--- src/rtl/csr_access_unit.sv ---
// Zicsr sequencer: read the addressed CSR, optionally issue one write strobe, return the old value.
// Optional macro CSR_RO_TRAP_EN: writes to the read-only space (addr[11:10]=11) trap instead of being dropped.
module csr_access_unit #(
  parameter int XLEN   = 32,
  parameter int ADDR_W = 12
) (
  input  logic              clk,
  input  logic              reset,
  input  logic              req_valid,
  output logic              req_ready,
  input  logic [2:0]        req_funct3,
  input  logic [ADDR_W-1:0] req_addr,
  input  logic [XLEN-1:0]   req_rs1_val,
  input  logic [4:0]        req_zimm,
  input  logic              req_rs1_x0,
  output logic              rsp_valid,
  input  logic              rsp_ready,
  output logic [XLEN-1:0]   rsp_rdata,
  output logic              rsp_illegal,
  output logic [ADDR_W-1:0] csr_addr,
  input  logic [XLEN-1:0]   csr_rdata,
  input  logic              csr_hit,
  output logic              csr_en_rw,
  output logic [1:0]        csr_rw_mode,
  output logic [XLEN-1:0]   csr_d
);

  typedef enum logic [1:0] {IDLE, READ, WRITE, RESP} state_e;

  state_e            state_q, state_d;
  logic [1:0]        kind_q;
  logic [ADDR_W-1:0] addr_q;
  logic [XLEN-1:0]   src_q;
  logic              wr_needed_q;
  logic [1:0]        mode_q;
  logic [XLEN-1:0]   d_q;
  logic [XLEN-1:0]   rdata_q;
  logic              illegal_q;

  logic              accept;
  logic              wr_needed_d;
  logic [XLEN-1:0]   src_d;
  logic              bad_f3, ro_space, illegal, do_write;

  assign accept = (state_q == IDLE) && req_valid;

  // funct3[1:0]=01 is RW/RWI; set/clear forms only write with a nonzero source field.
  assign wr_needed_d = (req_funct3[1:0] == 2'b01) ||
                       (req_funct3[2] ? (req_zimm != 5'd0) : !req_rs1_x0);
  assign src_d       = req_funct3[2] ? {{(XLEN-5){1'b0}}, req_zimm} : req_rs1_val;

  assign bad_f3   = (kind_q == 2'b00);
  assign ro_space = (addr_q[ADDR_W-1 -: 2] == 2'b11);

`ifdef CSR_RO_TRAP_EN
  assign illegal  = bad_f3 || !csr_hit || (wr_needed_q && ro_space);
  assign do_write = !illegal && wr_needed_q;
`else
  // Writes into read-only space are dropped quietly; the read still completes.
  assign illegal  = bad_f3 || !csr_hit;
  assign do_write = !illegal && wr_needed_q && !ro_space;
`endif

  always_ff @(posedge clk or posedge reset) begin
    if (reset) state_q <= IDLE;
    else       state_q <= state_d;
  end

  always_ff @(posedge clk or posedge reset) begin
    if (reset) begin
      kind_q      <= 2'b00;
      addr_q      <= '0;
      src_q       <= '0;
      wr_needed_q <= 1'b0;
      mode_q      <= 2'b00;
      d_q         <= '0;
      rdata_q     <= '0;
      illegal_q   <= 1'b0;
    end else begin
      if (accept) begin
        kind_q      <= req_funct3[1:0];
        addr_q      <= req_addr;
        src_q       <= src_d;
        wr_needed_q <= wr_needed_d;
      end
      if (state_q == READ) begin
        rdata_q   <= illegal ? '0 : csr_rdata;
        illegal_q <= illegal;
        mode_q    <= kind_q;
        // Consumer clears with q&d, so the clear mask is sent inverted.
        d_q       <= (kind_q == 2'b11) ? ~src_q : src_q;
      end
    end
  end

  always_comb begin
    state_d = state_q;
    unique case (state_q)
      IDLE:    if (req_valid) state_d = READ;
      READ:    state_d = do_write ? WRITE : RESP;
      WRITE:   state_d = RESP;
      RESP:    if (rsp_ready) state_d = IDLE;
      default: state_d = IDLE;
    endcase
  end

  always_comb begin
    req_ready   = 1'b0;
    rsp_valid   = 1'b0;
    csr_en_rw   = 1'b0;
    csr_rw_mode = 2'b00;
    csr_d       = '0;
    unique case (state_q)
      IDLE:  req_ready = 1'b1;
      WRITE: begin
        csr_en_rw   = 1'b1;
        csr_rw_mode = mode_q;
        csr_d       = d_q;
      end
      RESP:  rsp_valid = 1'b1;
      default: ;
    endcase
  end

  assign csr_addr    = addr_q;
  assign rsp_rdata   = rdata_q;
  assign rsp_illegal = illegal_q;

endmodule

--- config.mk ---
export PLATFORM = asap7
export DESIGN_NAME = csr_access_unit
export DESIGN_NICKNAME = d
export VERILOG_FILES = /design/src/rtl/csr_access_unit.sv
export SDC_FILE = /design/constraint.sdc
export NUM_CORES = 1
export LEC_CHECK = 0
export BUFFER_PORTS_ARGS = -buffer_cell BUFx2_ASAP7_75t_R
export CAP_MARGIN = 10
export CORE_MARGIN = 2.5
export CORE_UTILIZATION = 45
export CORNER = TC
export DETAILED_ROUTE_END_ITERATION = 12
export HOLD_SLACK_MARGIN = 8.0
export PLACE_DENSITY = 0.71
export REMOVE_ABC_BUFFERS = 1
export SLEW_MARGIN = 40
export SYNTH_ARGS = -nofsm -noshare
export SYNTH_HDL_FRONTEND = slang
export SYNTH_SLANG_ARGS = --single-unit
--- constraint.sdc ---
# times in ps, capacitances in fF
create_clock -name clk -period 460 [get_ports clk]
set_input_delay 92 -clock clk [delete_from_list [all_inputs] [get_ports clk]]
set_output_delay 92 -clock clk [all_outputs]
set_load 2 [all_outputs]
* Word level (Yosys, flattened, before mapping)
Index checks and enable logic that the tools add are counted.
Word-level totals: register bits after elaboration 116, bits of input ports 90, output and inout bits 82, word-level logic and storage cells 44
Cells by class: equality and inequality tests 8, multiplexer cells 13, bitwise operators 1, reductions and logical operators 13
Operator list (count):
- 32-bit 2-to-1 mux | 4
- 32-bit NOT | 1
- 2-bit equality test, second input constant | 4
- 2-bit one-hot mux with 4 select lines | 1
- 2-bit 2-to-1 mux | 3
- 1-bit 2-to-1 mux | 5
- 5-bit nonzero test | 1
- 2-bit by 1-bit equality test with 1-bit output, second input constant | 2
- 1-bit logical NOT | 4
- 2-bit logical NOT | 2
- 2-bit != test, second input constant | 2
- 1-bit logical AND | 3
- 1-bit logical OR | 2
- 2-bit AND reduction | 1

* Logic depth before layout (Yosys ltp)
Gate-level depths: netlist of the first run.
word-level depth 7, mapped depth 6, gate-level depth less buffers 3

* Worst setup path after synthesis of the first run
No wires, ideal clock.
path kind reg-to-output, start register state_q[1], end output csr_d[10], arrival 173.1 ps, data required time 368.0 ps, path slack 194.9 ps, cell stages (with the launch flop) 6, path buffers 2, cells stage by stage DFFASRHQNx1 -> BUFx3 -> INVx1 -> NAND2x2 -> BUFx6f -> NOR2x1
Between the ends: cells in the longest elaborated chain, start to end 2
Ends and longest elaborated chain:
- start, declared | line 30 | state_e state_q, state_d;
- start signal, assigned | line 66 | else state_q <= state_d;
- 2-bit equality test | line 113 | unique case (state_q)
- 32-bit 2-to-1 mux | line 113
- end, declared | line 25 | output logic [XLEN-1:0] csr_d
Every way passes these cells.

* Worst setup path after layout of the first run
start register state_q[0], end output csr_d[15]
The elaborated chain is that of the path after synthesis.

==> flow_summary.yaml, run 1 <==
run_status:
  status: "finished clean"
worst_hold_path:
  min_path_type: "in -> reg"
  hold_path.startpoint: "rsp_ready"
pwr:
  swShare_pct: 36.7
  pwr-share-comb_pct: 44.5
  power.net_switching_w: 0.000581
  power.density_nw_per_um2: 14800
  seqPwrFrac_pct: 34.0
  power.share.clock_pct: 21.5
  ir_worst_vdd_mv: 4.46
  p_leak_nw: 72.3
  power.internal_w: 0.00100
grt:
  grt_use_m4_pct: 5.08
  m2_usage_pct: 14.7
  gr-max-usage-layer: "M2"
  use_m3_pct: 12.2
  grt_pass1_vias: 5348
  grt_pass1_wl_um: 3020
  grtUsageTotal_pct: 6.93
  grt_max_degree: 75
  gr-total-overflow: 0
flow_run:
  drv_cap: 0
route:
  viasPerCell: 6.29
  wl_um: 1990
  antenna_left: 0
  firstDrtPassIters: 3
  drcViolationCount: 0
  drt_iter0_drc: 135
  drt-wirelength-per-cell_um: 2.19
  vias: 5739
floorplanning:
  dieArea_um2: 348
  ios: 172
  die_w_um: 18.7
  std_cell_rows: 49
  die_h_um: 18.7
  coreArea_um2: 180
  start_util_pct: 46.6
final_layout:
  seq_area_um2: 44.0
  final_area_um2: 107
  fillCellCount: 966
  nNetsFinal: 891
  multi_input_area_um2: 32.3
  syn_to_final_growth_pct: 27.2
  antenna_cells: 0
  final_cells: 912
  drive_gt1_share_pct: 38.8
synthesis:
  synth_top_area_share_pct: 52.4
  async_reset_ff_share_pct: 100
  ys.flop_type: "DFFASRHQNx1"
  postSynthRegisterBits: 116
  avgSynthCellArea_um2: 0.159
  yosysMostFrequentCell: "DFFASRHQNx1"
  ys_warn_count: 1
  yosysTopAreaCell: "DFFASRHQNx1"
  syn_area_um2: 83.9
  synthTopCellsByCount: "DFFASRHQNx1 (116), INVx1 (83), OAI21x1 (59)"
  synth_area_leaders: "DFFASRHQNx1 (52%), OAI21x1 (8.2%), XOR2x2 (6.1%)"
  synth.distinct_cells: 32
  syn-instance-count: 526
  ys_seq_area_share_pct: 52.4
timing:
  fmax_ghz: 2.45
  hold_violations: 0
  setup_viol: 0
  period_minus_slack_ps: 409
  maxSlewHeadroom_pct: 48.8
  rsz0062_at_grt: "false"
  fin_crit_sh_pct: 88.9
  slew_viol_final: 0
  worst_slew_pin_slew_ps: 164
  finalClockSkew_ps: 4.91
placed_design:
  port_buffers: 171
  gp_congestion: 0.534
  place_area_um2: 101
  placed_cells: 880
  place.detailed.hpwl_um: 1500
worst_setup_path:
  cp-startpoint: "state_q[0]$_DFFE_PP0P_"
  worstReg2RegStart: "state_q[0]$_DFFE_PP0P_"
  cp_data_arrival_time_ps: 317
  required_ps: 368
  start_kind: "register"
  cp_max_fo: 19
  critical_path_class: "reg -> out"
  critPathCaptureType: "output port"
cts:
  post-cts-setup-buffer-count: 0
  ctsRootBufferMaster: "BUFx4"
  clock-sinks: 116
  tritoncts: "built"
  clk_pin_slew_worst_paths_ps: 15
  clock_latency_ps: 83
  cts_hold_buf: 0
  htree_levels: 4
  clk_path_buf_depth: 2
  cts.repair.resized: 0
  cts_made_buffers: 17
## area by class of cell
class / instances / share of cell area, %
Sequential cell: 116 / 41.2
Multi-Input combinational cell: 286 / 30.3
Timing Repair Buffer: 179 / 12.6
Tie cell: 116 / 4.75
Clock buffer: 23 / 4.25
Inverter: 85 / 3.58
Tap cell: 98 / 2.68
Clock inverter: 9 / 0.724
## power by group through the flow
| stage | clock (W) | sequential, W | combinational [W] |
|---|---|---|---|
| finish | 0.000340 | 0.000538 | 0.000705 |
| global route | 0.000354 | 0.000546 | 0.000744 |
| CTS | 0.000344 | 0.000539 | 0.000714 |
| detailed placement | 0 | 0.000546 | 0.000710 |
| global placement | 0 | 0.000544 | 0.000699 |
| floorplan | 0 | 0.000545 | 0.000533 |
## critical path: stages (launching register included)
cell,delay (ps)
DFFASRHQNx1,103
NAND2x2,26
BUFx3,45
NOR2x1,20
BUFx2,26
## path summary, 6_finish.rpt
kind                                                  end  slack, ps  cells after the start
worst max register to register  rsp_rdata[30]$_DFFE_PP0P_        126                      3
max in group asynchronous              d_q[9]$_DFFE_PP0P_        287                      3
worst min-delay path               state_q[1]$_DFFE_PP0P_         22                      2
min in group asynchronous        rsp_rdata[8]$_DFFE_PP0P_         32                      2
worst min register to register      src_q[18]$_DFFE_PP0P_         57                      1
worst max-delay path                            csr_d[15]         51                      4
## registers in the layout, summed over array words and instances (netlist names)
signal	cells
rsp_rdata	32
d_q	32
wr_needed_q	1
kind_q	2
src_q	32
state_q	2
csr_addr	12
rsp_illegal	1
mode_q	2
## cell families (layout without fill, tap and decap cells)
| group | after synthesis | after routing | share of synthesized area, % |
|---|---|---|---|
| AOI/OAI and AO/OA | 154 | 154 | 21.4 |
| buffers and inverters | 123 | 296 | 9.04 |
| DFF | 116 | 116 | 52.4 |
| and+or+nand+nor | 100 | 100 | 11.0 |
| xor gates and xnor gates | 32 | 32 | 6.12 |
| other | 1 | 116 | 0.0521 |
## routing by layer
| metal | routed length, um | up-vias | part of all wire (%) |
|---|---|---|---|
| M3 | 847 | 396 | 42 |
| M2 | 722 | 3139 | 36 |
| M4 | 334 | 71 | 17 |
| M1 | - | 2133 | - |
| M5 | 89 | 0 | 4.5 |
| M7 | 0 | - | 0 |
| M6 | 0 | 0 | 0 |
## cell usage in the layout, fill, tap and decap left out, drive strengths merged
cell type and n:
OAI21 59, AOI21 9, AO31 1, NOR2 37, AO21 32, OR5 1
NAND2 11, OA31 1, XOR2 32, OR3 29, NAND3 1, DFFASRHQN 116
AND3 3, AND4 1, BUF 202, TIEHI 116, OA21 14, AO22 32
OR2 13, AO221 1, AND2 3, INV 94, OA211 5, OR4 1
## metrics by stage
step | utilization (%) | total power, W | hold WS [ps] | setup TNS (ps) | setup slack (ps)
floorplan | - | 0.00108 | 56.7 | -3939 | -91.7
global placement | 56.3 | 0.00124 | 58.1 | 0 | 139
detailed placement | 56.3 | 0.00126 | 58.6 | 0 | 135
CTS | 59.3 | 0.00160 | 20.4 | 0 | 48.5
global route | 59.3 | 0.00164 | 18.9 | 0 | 36.5
finish | 59.3 | 0.00158 | 22.5 | 0 | 51.3
No activity file was read; power rests on OpenSTA's default activity.
==> run 2, diff against run 1 <==
--- a/config.mk
+++ b/config.mk
@@ -7,7 +7,7 @@
 export LEC_CHECK = 0
 export BUFFER_PORTS_ARGS = -buffer_cell BUFx2_ASAP7_75t_R
 export CAP_MARGIN = 10
-export CORE_MARGIN = 2.5
+export CORE_MARGIN = 2
 export CORE_UTILIZATION = 45
 export CORNER = TC
 export DETAILED_ROUTE_END_ITERATION = 12
==> run 2 against run 1 <==
Net effect: utilization up 0.19 points; final cell count up 0.11%; setup slack better by 4.0 ps; flip-flop and latch count unchanged; clock power down 2%; sequential share of layout area about the same; final area about the same; critical path depth unchanged; fmax up 0.99%; global-route usage up 0.48 points; power down 0.69%.
==> flow_summary.yaml, run 2 (synthesis gave the netlist of run 1 again) <==
run_status:
  status: "finished clean"
grt:
  grt_pass1_vias: 5394
  grt_pass1_wl_um: 2910
  gr-total-overflow: 0
  grtUsageTotal_pct: 7.41
  grt_max_degree: 78
worst_hold_path:
  holdPathStages: 2
  hold_path.startpoint: "rsp_ready"
  min_path_type: "in -> reg"
pwr:
  power.net_switching_w: 0.000579
  power.total_w: 0.00157
  power.internal_w: 0.000994
  swShare_pct: 36.8
  power.density_nw_per_um2: 14700
  pwr-share-comb_pct: 44.5
  power.share.clock_pct: 21.2
  seqPwrFrac_pct: 34.3
  ir_worst_vdd_mv: 4.79
  p_leak_nw: 72.0
flow_run:
  drv_cap: 0
floorplanning:
  dieArea_um2: 312
  coreArea_um2: 179
  std_cell_rows: 49
  die_w_um: 17.7
  ios: 172
  die_h_um: 17.7
  start_util_pct: 46.8
cts:
  clock-sinks: 116
  tritoncts: "built"
  cts_hold_buf: 0
  clk_pin_slew_worst_paths_ps: 14
  clock_latency_ps: 86
  cts_made_buffers: 17
  post-cts-setup-buffer-count: 0
  cts.repair.resized: 0
  htree_levels: 4
  ctsRootBufferMaster: "BUFx4"
  clk_path_buf_depth: 2
final_layout:
  seq_area_um2: 44.0
  nNetsFinal: 892
  multi_input_area_um2: 32.3
  final_area_um2: 107
  layout_commonest_cell: "BUFx2"
  antenna_cells: 0
  fin_util_pct: 59.5
  drive_gt1_share_pct: 38.9
  fillCellCount: 955
  syn_to_final_growth_pct: 27.1
  final_cell_mix: "BUFx2 (172), DFFASRHQNx1 (116), TIEHIx1 (116)"
placed_design:
  dp_slack_ps: 133
  place_area_um2: 101
  gp_congestion: 0.552
  place.detailed.hpwl_um: 1410
  port_buffers: 171
timing:
  finalClockSkew_ps: 8.87
  fin_crit_sh_pct: 88.0
  worst_slew_pin_slew_ps: 169
  slew_viol_final: 0
  hold_violations: 0
  setup_viol: 0
  layout_setup_ws_ps: 55.3
  period_minus_slack_ps: 405
  maxSlewHeadroom_pct: 47.3
  fmax_ghz: 2.47
  rsz0062_at_grt: "false"
  fin_setup_tns_ps: 0
worst_setup_path:
  critPathCaptureType: "output port"
  cp_data_arrival_time_ps: 313
  cp_max_fo: 18
  critical_path_class: "reg -> out"
  start_kind: "register"
  ff2ff_path_depth: 5
  crit_end: "csr_d[20]"
  cp-startpoint: "state_q[0]$_DFFE_PP0P_"
  r2r_end: "src_q[24]$_DFFE_PP0P_"
  required_ps: 368
  worstReg2RegStart: "state_q[1]$_DFFE_PP0P_"
  reg2reg_slack_ps: 137
route:
  viasPerCell: 6.24
  drt_iter0_drc: 82
  antenna_left: 0
  drcViolationCount: 0
  drt-wirelength-per-cell_um: 2.06
  vias: 5697
  wl_um: 1880
  firstDrtPassIters: 4
run 2: cell types whose count changed in the layout (fill, tap and decap cells not counted):
cell | before | now
INVx3 | 4 | 1
BUFx10 | 21 | 19
BUFx3 | 5 | 7
INVx4 | 5 | 7
INVx5 | 1 | 3
BUFx2 | 171 | 172
BUFx6f | 2 | 1
BUFx8 | 2 | 3
INVx6 | 1 | 0
run 2: stage by stage:
step / hold slack (ps) / std cells
floorplan: 56.7 / 603
global placement: 58.2 / 881
detailed placement: 58.5 / 881
CTS: 18.5 / 913
global route: 14.8 / 913
finish: 20.1 / 913
run 2: worst max-delay path, stage by stage, from the launching register on:
cell	delay [ps]
DFFASRHQNx1	103
NAND2x2	26
BUFx3	45
NOR2x1	19
BUFx2	25
run 2: layout make-up:
type	count	area share, %
Sequential cell	116	41.2
Multi-Input combinational cell	286	30.3
Timing Repair Buffer	180	12.6
Tie cell	116	4.76
Clock buffer	23	4.10
Inverter	85	3.58
Tap cell	98	2.68
Clock inverter	9	0.766
run 2: how the worst min path moves through the flow:
stage	end	slack [ps]
final	state_q[1]$_DFFE_PP0P_	20
after floorplan	src_q[10]$_DFFE_PP0P_	57
after global routing	state_q[1]$_DFFE_PP0P_	15
after CTS	state_q[1]$_DFFE_PP0P_	18
after detailed placement	src_q[19]$_DFFE_PP0P_	59
after global placement	src_q[29]$_DFFE_PP0P_	58
run 2: routing by layer:
metal / global-route usage [%] / up-vias / wire length (um)
M1: - / 2135 / -
M2: 16.3 / 3116 / 715
M3: 12.9 / 372 / 795
M4: 4.65 / 74 / 269
M5: 3.01 / 0 / 101
M6: 0 / 0 / 0
M7: 0 / - / 0
run 2: power by group through the flow:
| stage | Clock, W | Sequential (W) | Combinational [W] |
|---|---|---|---|
| after floorplan | 0 | 0.000545 | 0.000533 |
| after global placement | 0 | 0.000543 | 0.000697 |
| after detailed placement | 0 | 0.000546 | 0.000705 |
| after CTS | 0.000337 | 0.000540 | 0.000708 |
| after global routing | 0.000349 | 0.000547 | 0.000738 |
| final | 0.000333 | 0.000539 | 0.000700 |
==> run 3, diff against run 2 <==
--- a/config.mk
+++ b/config.mk
@@ -11,6 +11,7 @@
 export CORE_UTILIZATION = 45
 export CORNER = TC
 export DETAILED_ROUTE_END_ITERATION = 12
+export GPL_TIMING_DRIVEN = 0
 export HOLD_SLACK_MARGIN = 8.0
 export PLACE_DENSITY = 0.71
 export REMOVE_ABC_BUFFERS = 1
==> run 3 against run 2 <==
Net effect: power rose by 4.4%; die area did not move; clock skew fell by 4.1 ps; critical endpoint is now csr_d[18]; first-iteration DRC count rose by 15%.
==> flow_summary.yaml, run 3 (synthesis gave the netlist of run 1 again) <==
route:
  wl_um: 1910
  route.m3.wl_um: 811
  viasPerCell: 6.24
  antenna_left: 0
  m2_length_um: 721
  firstDrtPassIters: 4
  drt-wirelength-per-cell_um: 2.06
  drcViolationCount: 0
  drt_iter0_drc: 94
  dr_wl_m4_um: 275
  vias: 5800
final_layout:
  fillCellCount: 930
  syn_to_final_growth_pct: 31.3
  seq_area_um2: 44.0
  layout_commonest_cell: "BUFx2"
  multi_input_area_um2: 32.3
  final_cell_mix: "BUFx2 (174), DFFASRHQNx1 (116), TIEHIx1 (116)"
  fin_util_pct: 61.4
  antenna_cells: 0
  drive_gt1_share_pct: 40.1
  nNetsFinal: 908
worst_setup_path:
  path_buf_inv: 2
  crit_chain: "NAND2x2 -> BUFx12 -> NOR2x1 -> BUFx2"
  crit_family: "flip-flops"
  cp_max_fo: 13
  cp_slowest_cell: "DFFASRHQNx1"
  critPathCaptureType: "output port"
  worstReg2RegStart: "state_q[0]$_DFFE_PP0P_"
  critical_path_class: "reg -> out"
  max_stage_delay_ps: 104
  start_kind: "register"
  cp-startpoint: "state_q[0]$_DFFE_PP0P_"
  required_ps: 368
  cp_data_arrival_time_ps: 346
cts:
  clock_latency_ps: 82
  tritoncts: "built"
  clk_pin_slew_worst_paths_ps: 14
  cts_hold_buf: 0
  post-cts-setup-buffer-count: 0
  clk_path_buf_depth: 2
  htree_levels: 4
  cts.repair.resized: 0
  clock-sinks: 116
  cts_made_buffers: 17
  ctsRootBufferMaster: "BUFx4"
timing:
  period_minus_slack_ps: 438
  setup_viol: 0
  layout_setup_ws_ps: 22.3
  fin_crit_sh_pct: 95.1
  worst_slew_pin_slew_ps: 178
  fmax_ghz: 2.28
  hold_violations: 0
  slew_viol_final: 0
  maxSlewHeadroom_pct: 44.4
  rsz0062_at_grt: "false"
  finalClockSkew_ps: 4.73
pwr:
  power.density_nw_per_um2: 14900
  ir_worst_vdd_mv: 4.24
  seqPwrFrac_pct: 32.8
  power.net_switching_w: 0.000583
  pwr-share-comb_pct: 46.3
  swShare_pct: 35.5
  p_leak_nw: 78.6
  power.share.clock_pct: 20.9
  power.internal_w: 0.00106
  power.total_w: 0.00164
floorplanning:
  std_cell_rows: 49
  ios: 172
  die_w_um: 17.7
  start_util_pct: 46.8
  die_h_um: 17.7
  coreArea_um2: 179
  dieArea_um2: 312
placed_design:
  dp_slack_ps: 114
  place.detailed.hpwl_um: 1480
  gp_congestion: 0.549
  port_buffers: 171
run_status:
  status: "finished clean"
grt:
  grt_pass1_vias: 5550
  gr-total-overflow: 0
  grt_pass1_wl_um: 2940
  grt_max_degree: 45
  grtUsageTotal_pct: 7.43
worst_hold_path:
  min_path_type: "in -> async"
flow_run:
  drv_cap: 0
run 3: changes by cell type in the layout (fill, tap and decap cells not counted), sizes merged:
cell | previous run | this run
INV | 94 | 90
BUF | 203 | 223
run 3: final timing paths:
check                                             to  slack, ps  cells past startpoint
min                        rsp_rdata[25]$_DFFE_PP0P_         22                      2
min reg2reg                  rsp_illegal$_DFFE_PP0P_         58                      1
min in group clk              state_q[1]$_DFFE_PP0P_         22                      2
max                                        csr_d[18]         22                      4
max reg2reg                rsp_rdata[29]$_DFFE_PP0P_        119                      5
max in group asynchronous      src_q[29]$_DFFE_PP0P_        361                      3
run 3: power by group through the flow:
stage / clock (W) / combinational, W / sequential (W)
floorplan: 0 / 0.000533 / 0.000545
global placement: 0 / 0.000690 / 0.000557
detailed placement: 0 / 0.000765 / 0.000546
CTS: 0.000345 / 0.000768 / 0.000540
global route: 0.000357 / 0.000800 / 0.000546
finish: 0.000342 / 0.000761 / 0.000539
run 3: worst register-to-register path, stage delays in order, from the launching register on:
cell	delay, ps
DFFASRHQNx1	106
INVx5	52
NAND2x1	66
BUFx6f	36
BUFx4f	29
AO22x1	30
run 3: per-stage QoR:
| stage | cells | setup TNS, ps | hold slack [ps] | area (um2) |
|---|---|---|---|---|
| floorplan | 603 | -3939 | 56.7 | 85.1 |
| global placement | 872 | -18221 | 57.9 | 100 |
| detailed placement | 897 | 0 | 58.4 | 105 |
| CTS | 929 | 0 | 19.3 | 110 |
| global route | 929 | 0 | 15.7 | 110 |
| finish | 929 | 0 | 21.7 | 110 |
run 3: layout make-up:
| type | instances | area share [%] |
|---|---|---|
| Clock inverter | 5 | 0.371 |
| Sequential cell | 116 | 39.9 |
| Inverter | 85 | 3.48 |
| Timing Repair Buffer | 196 | 15.3 |
| Multi-Input combinational cell | 286 | 29.3 |
| Tap cell | 98 | 2.59 |
| Tie cell | 116 | 4.61 |
| Clock buffer | 27 | 4.47 |
run 3: routing by layer:
| layer | vias to the layer above | part of all wire [%] | track usage (%) |
|---|---|---|---|
| M1 | 2167 | - | - |
| M5 | 4 | 5.3 | 2.98 |
| M6 | 0 | 0 | 0 |
| M3 | 397 | 42 | 13.4 |
| M4 | 79 | 14 | 4.28 |
| M2 | 3153 | 38 | 16.2 |
| M7 | - | 0 | 0 |
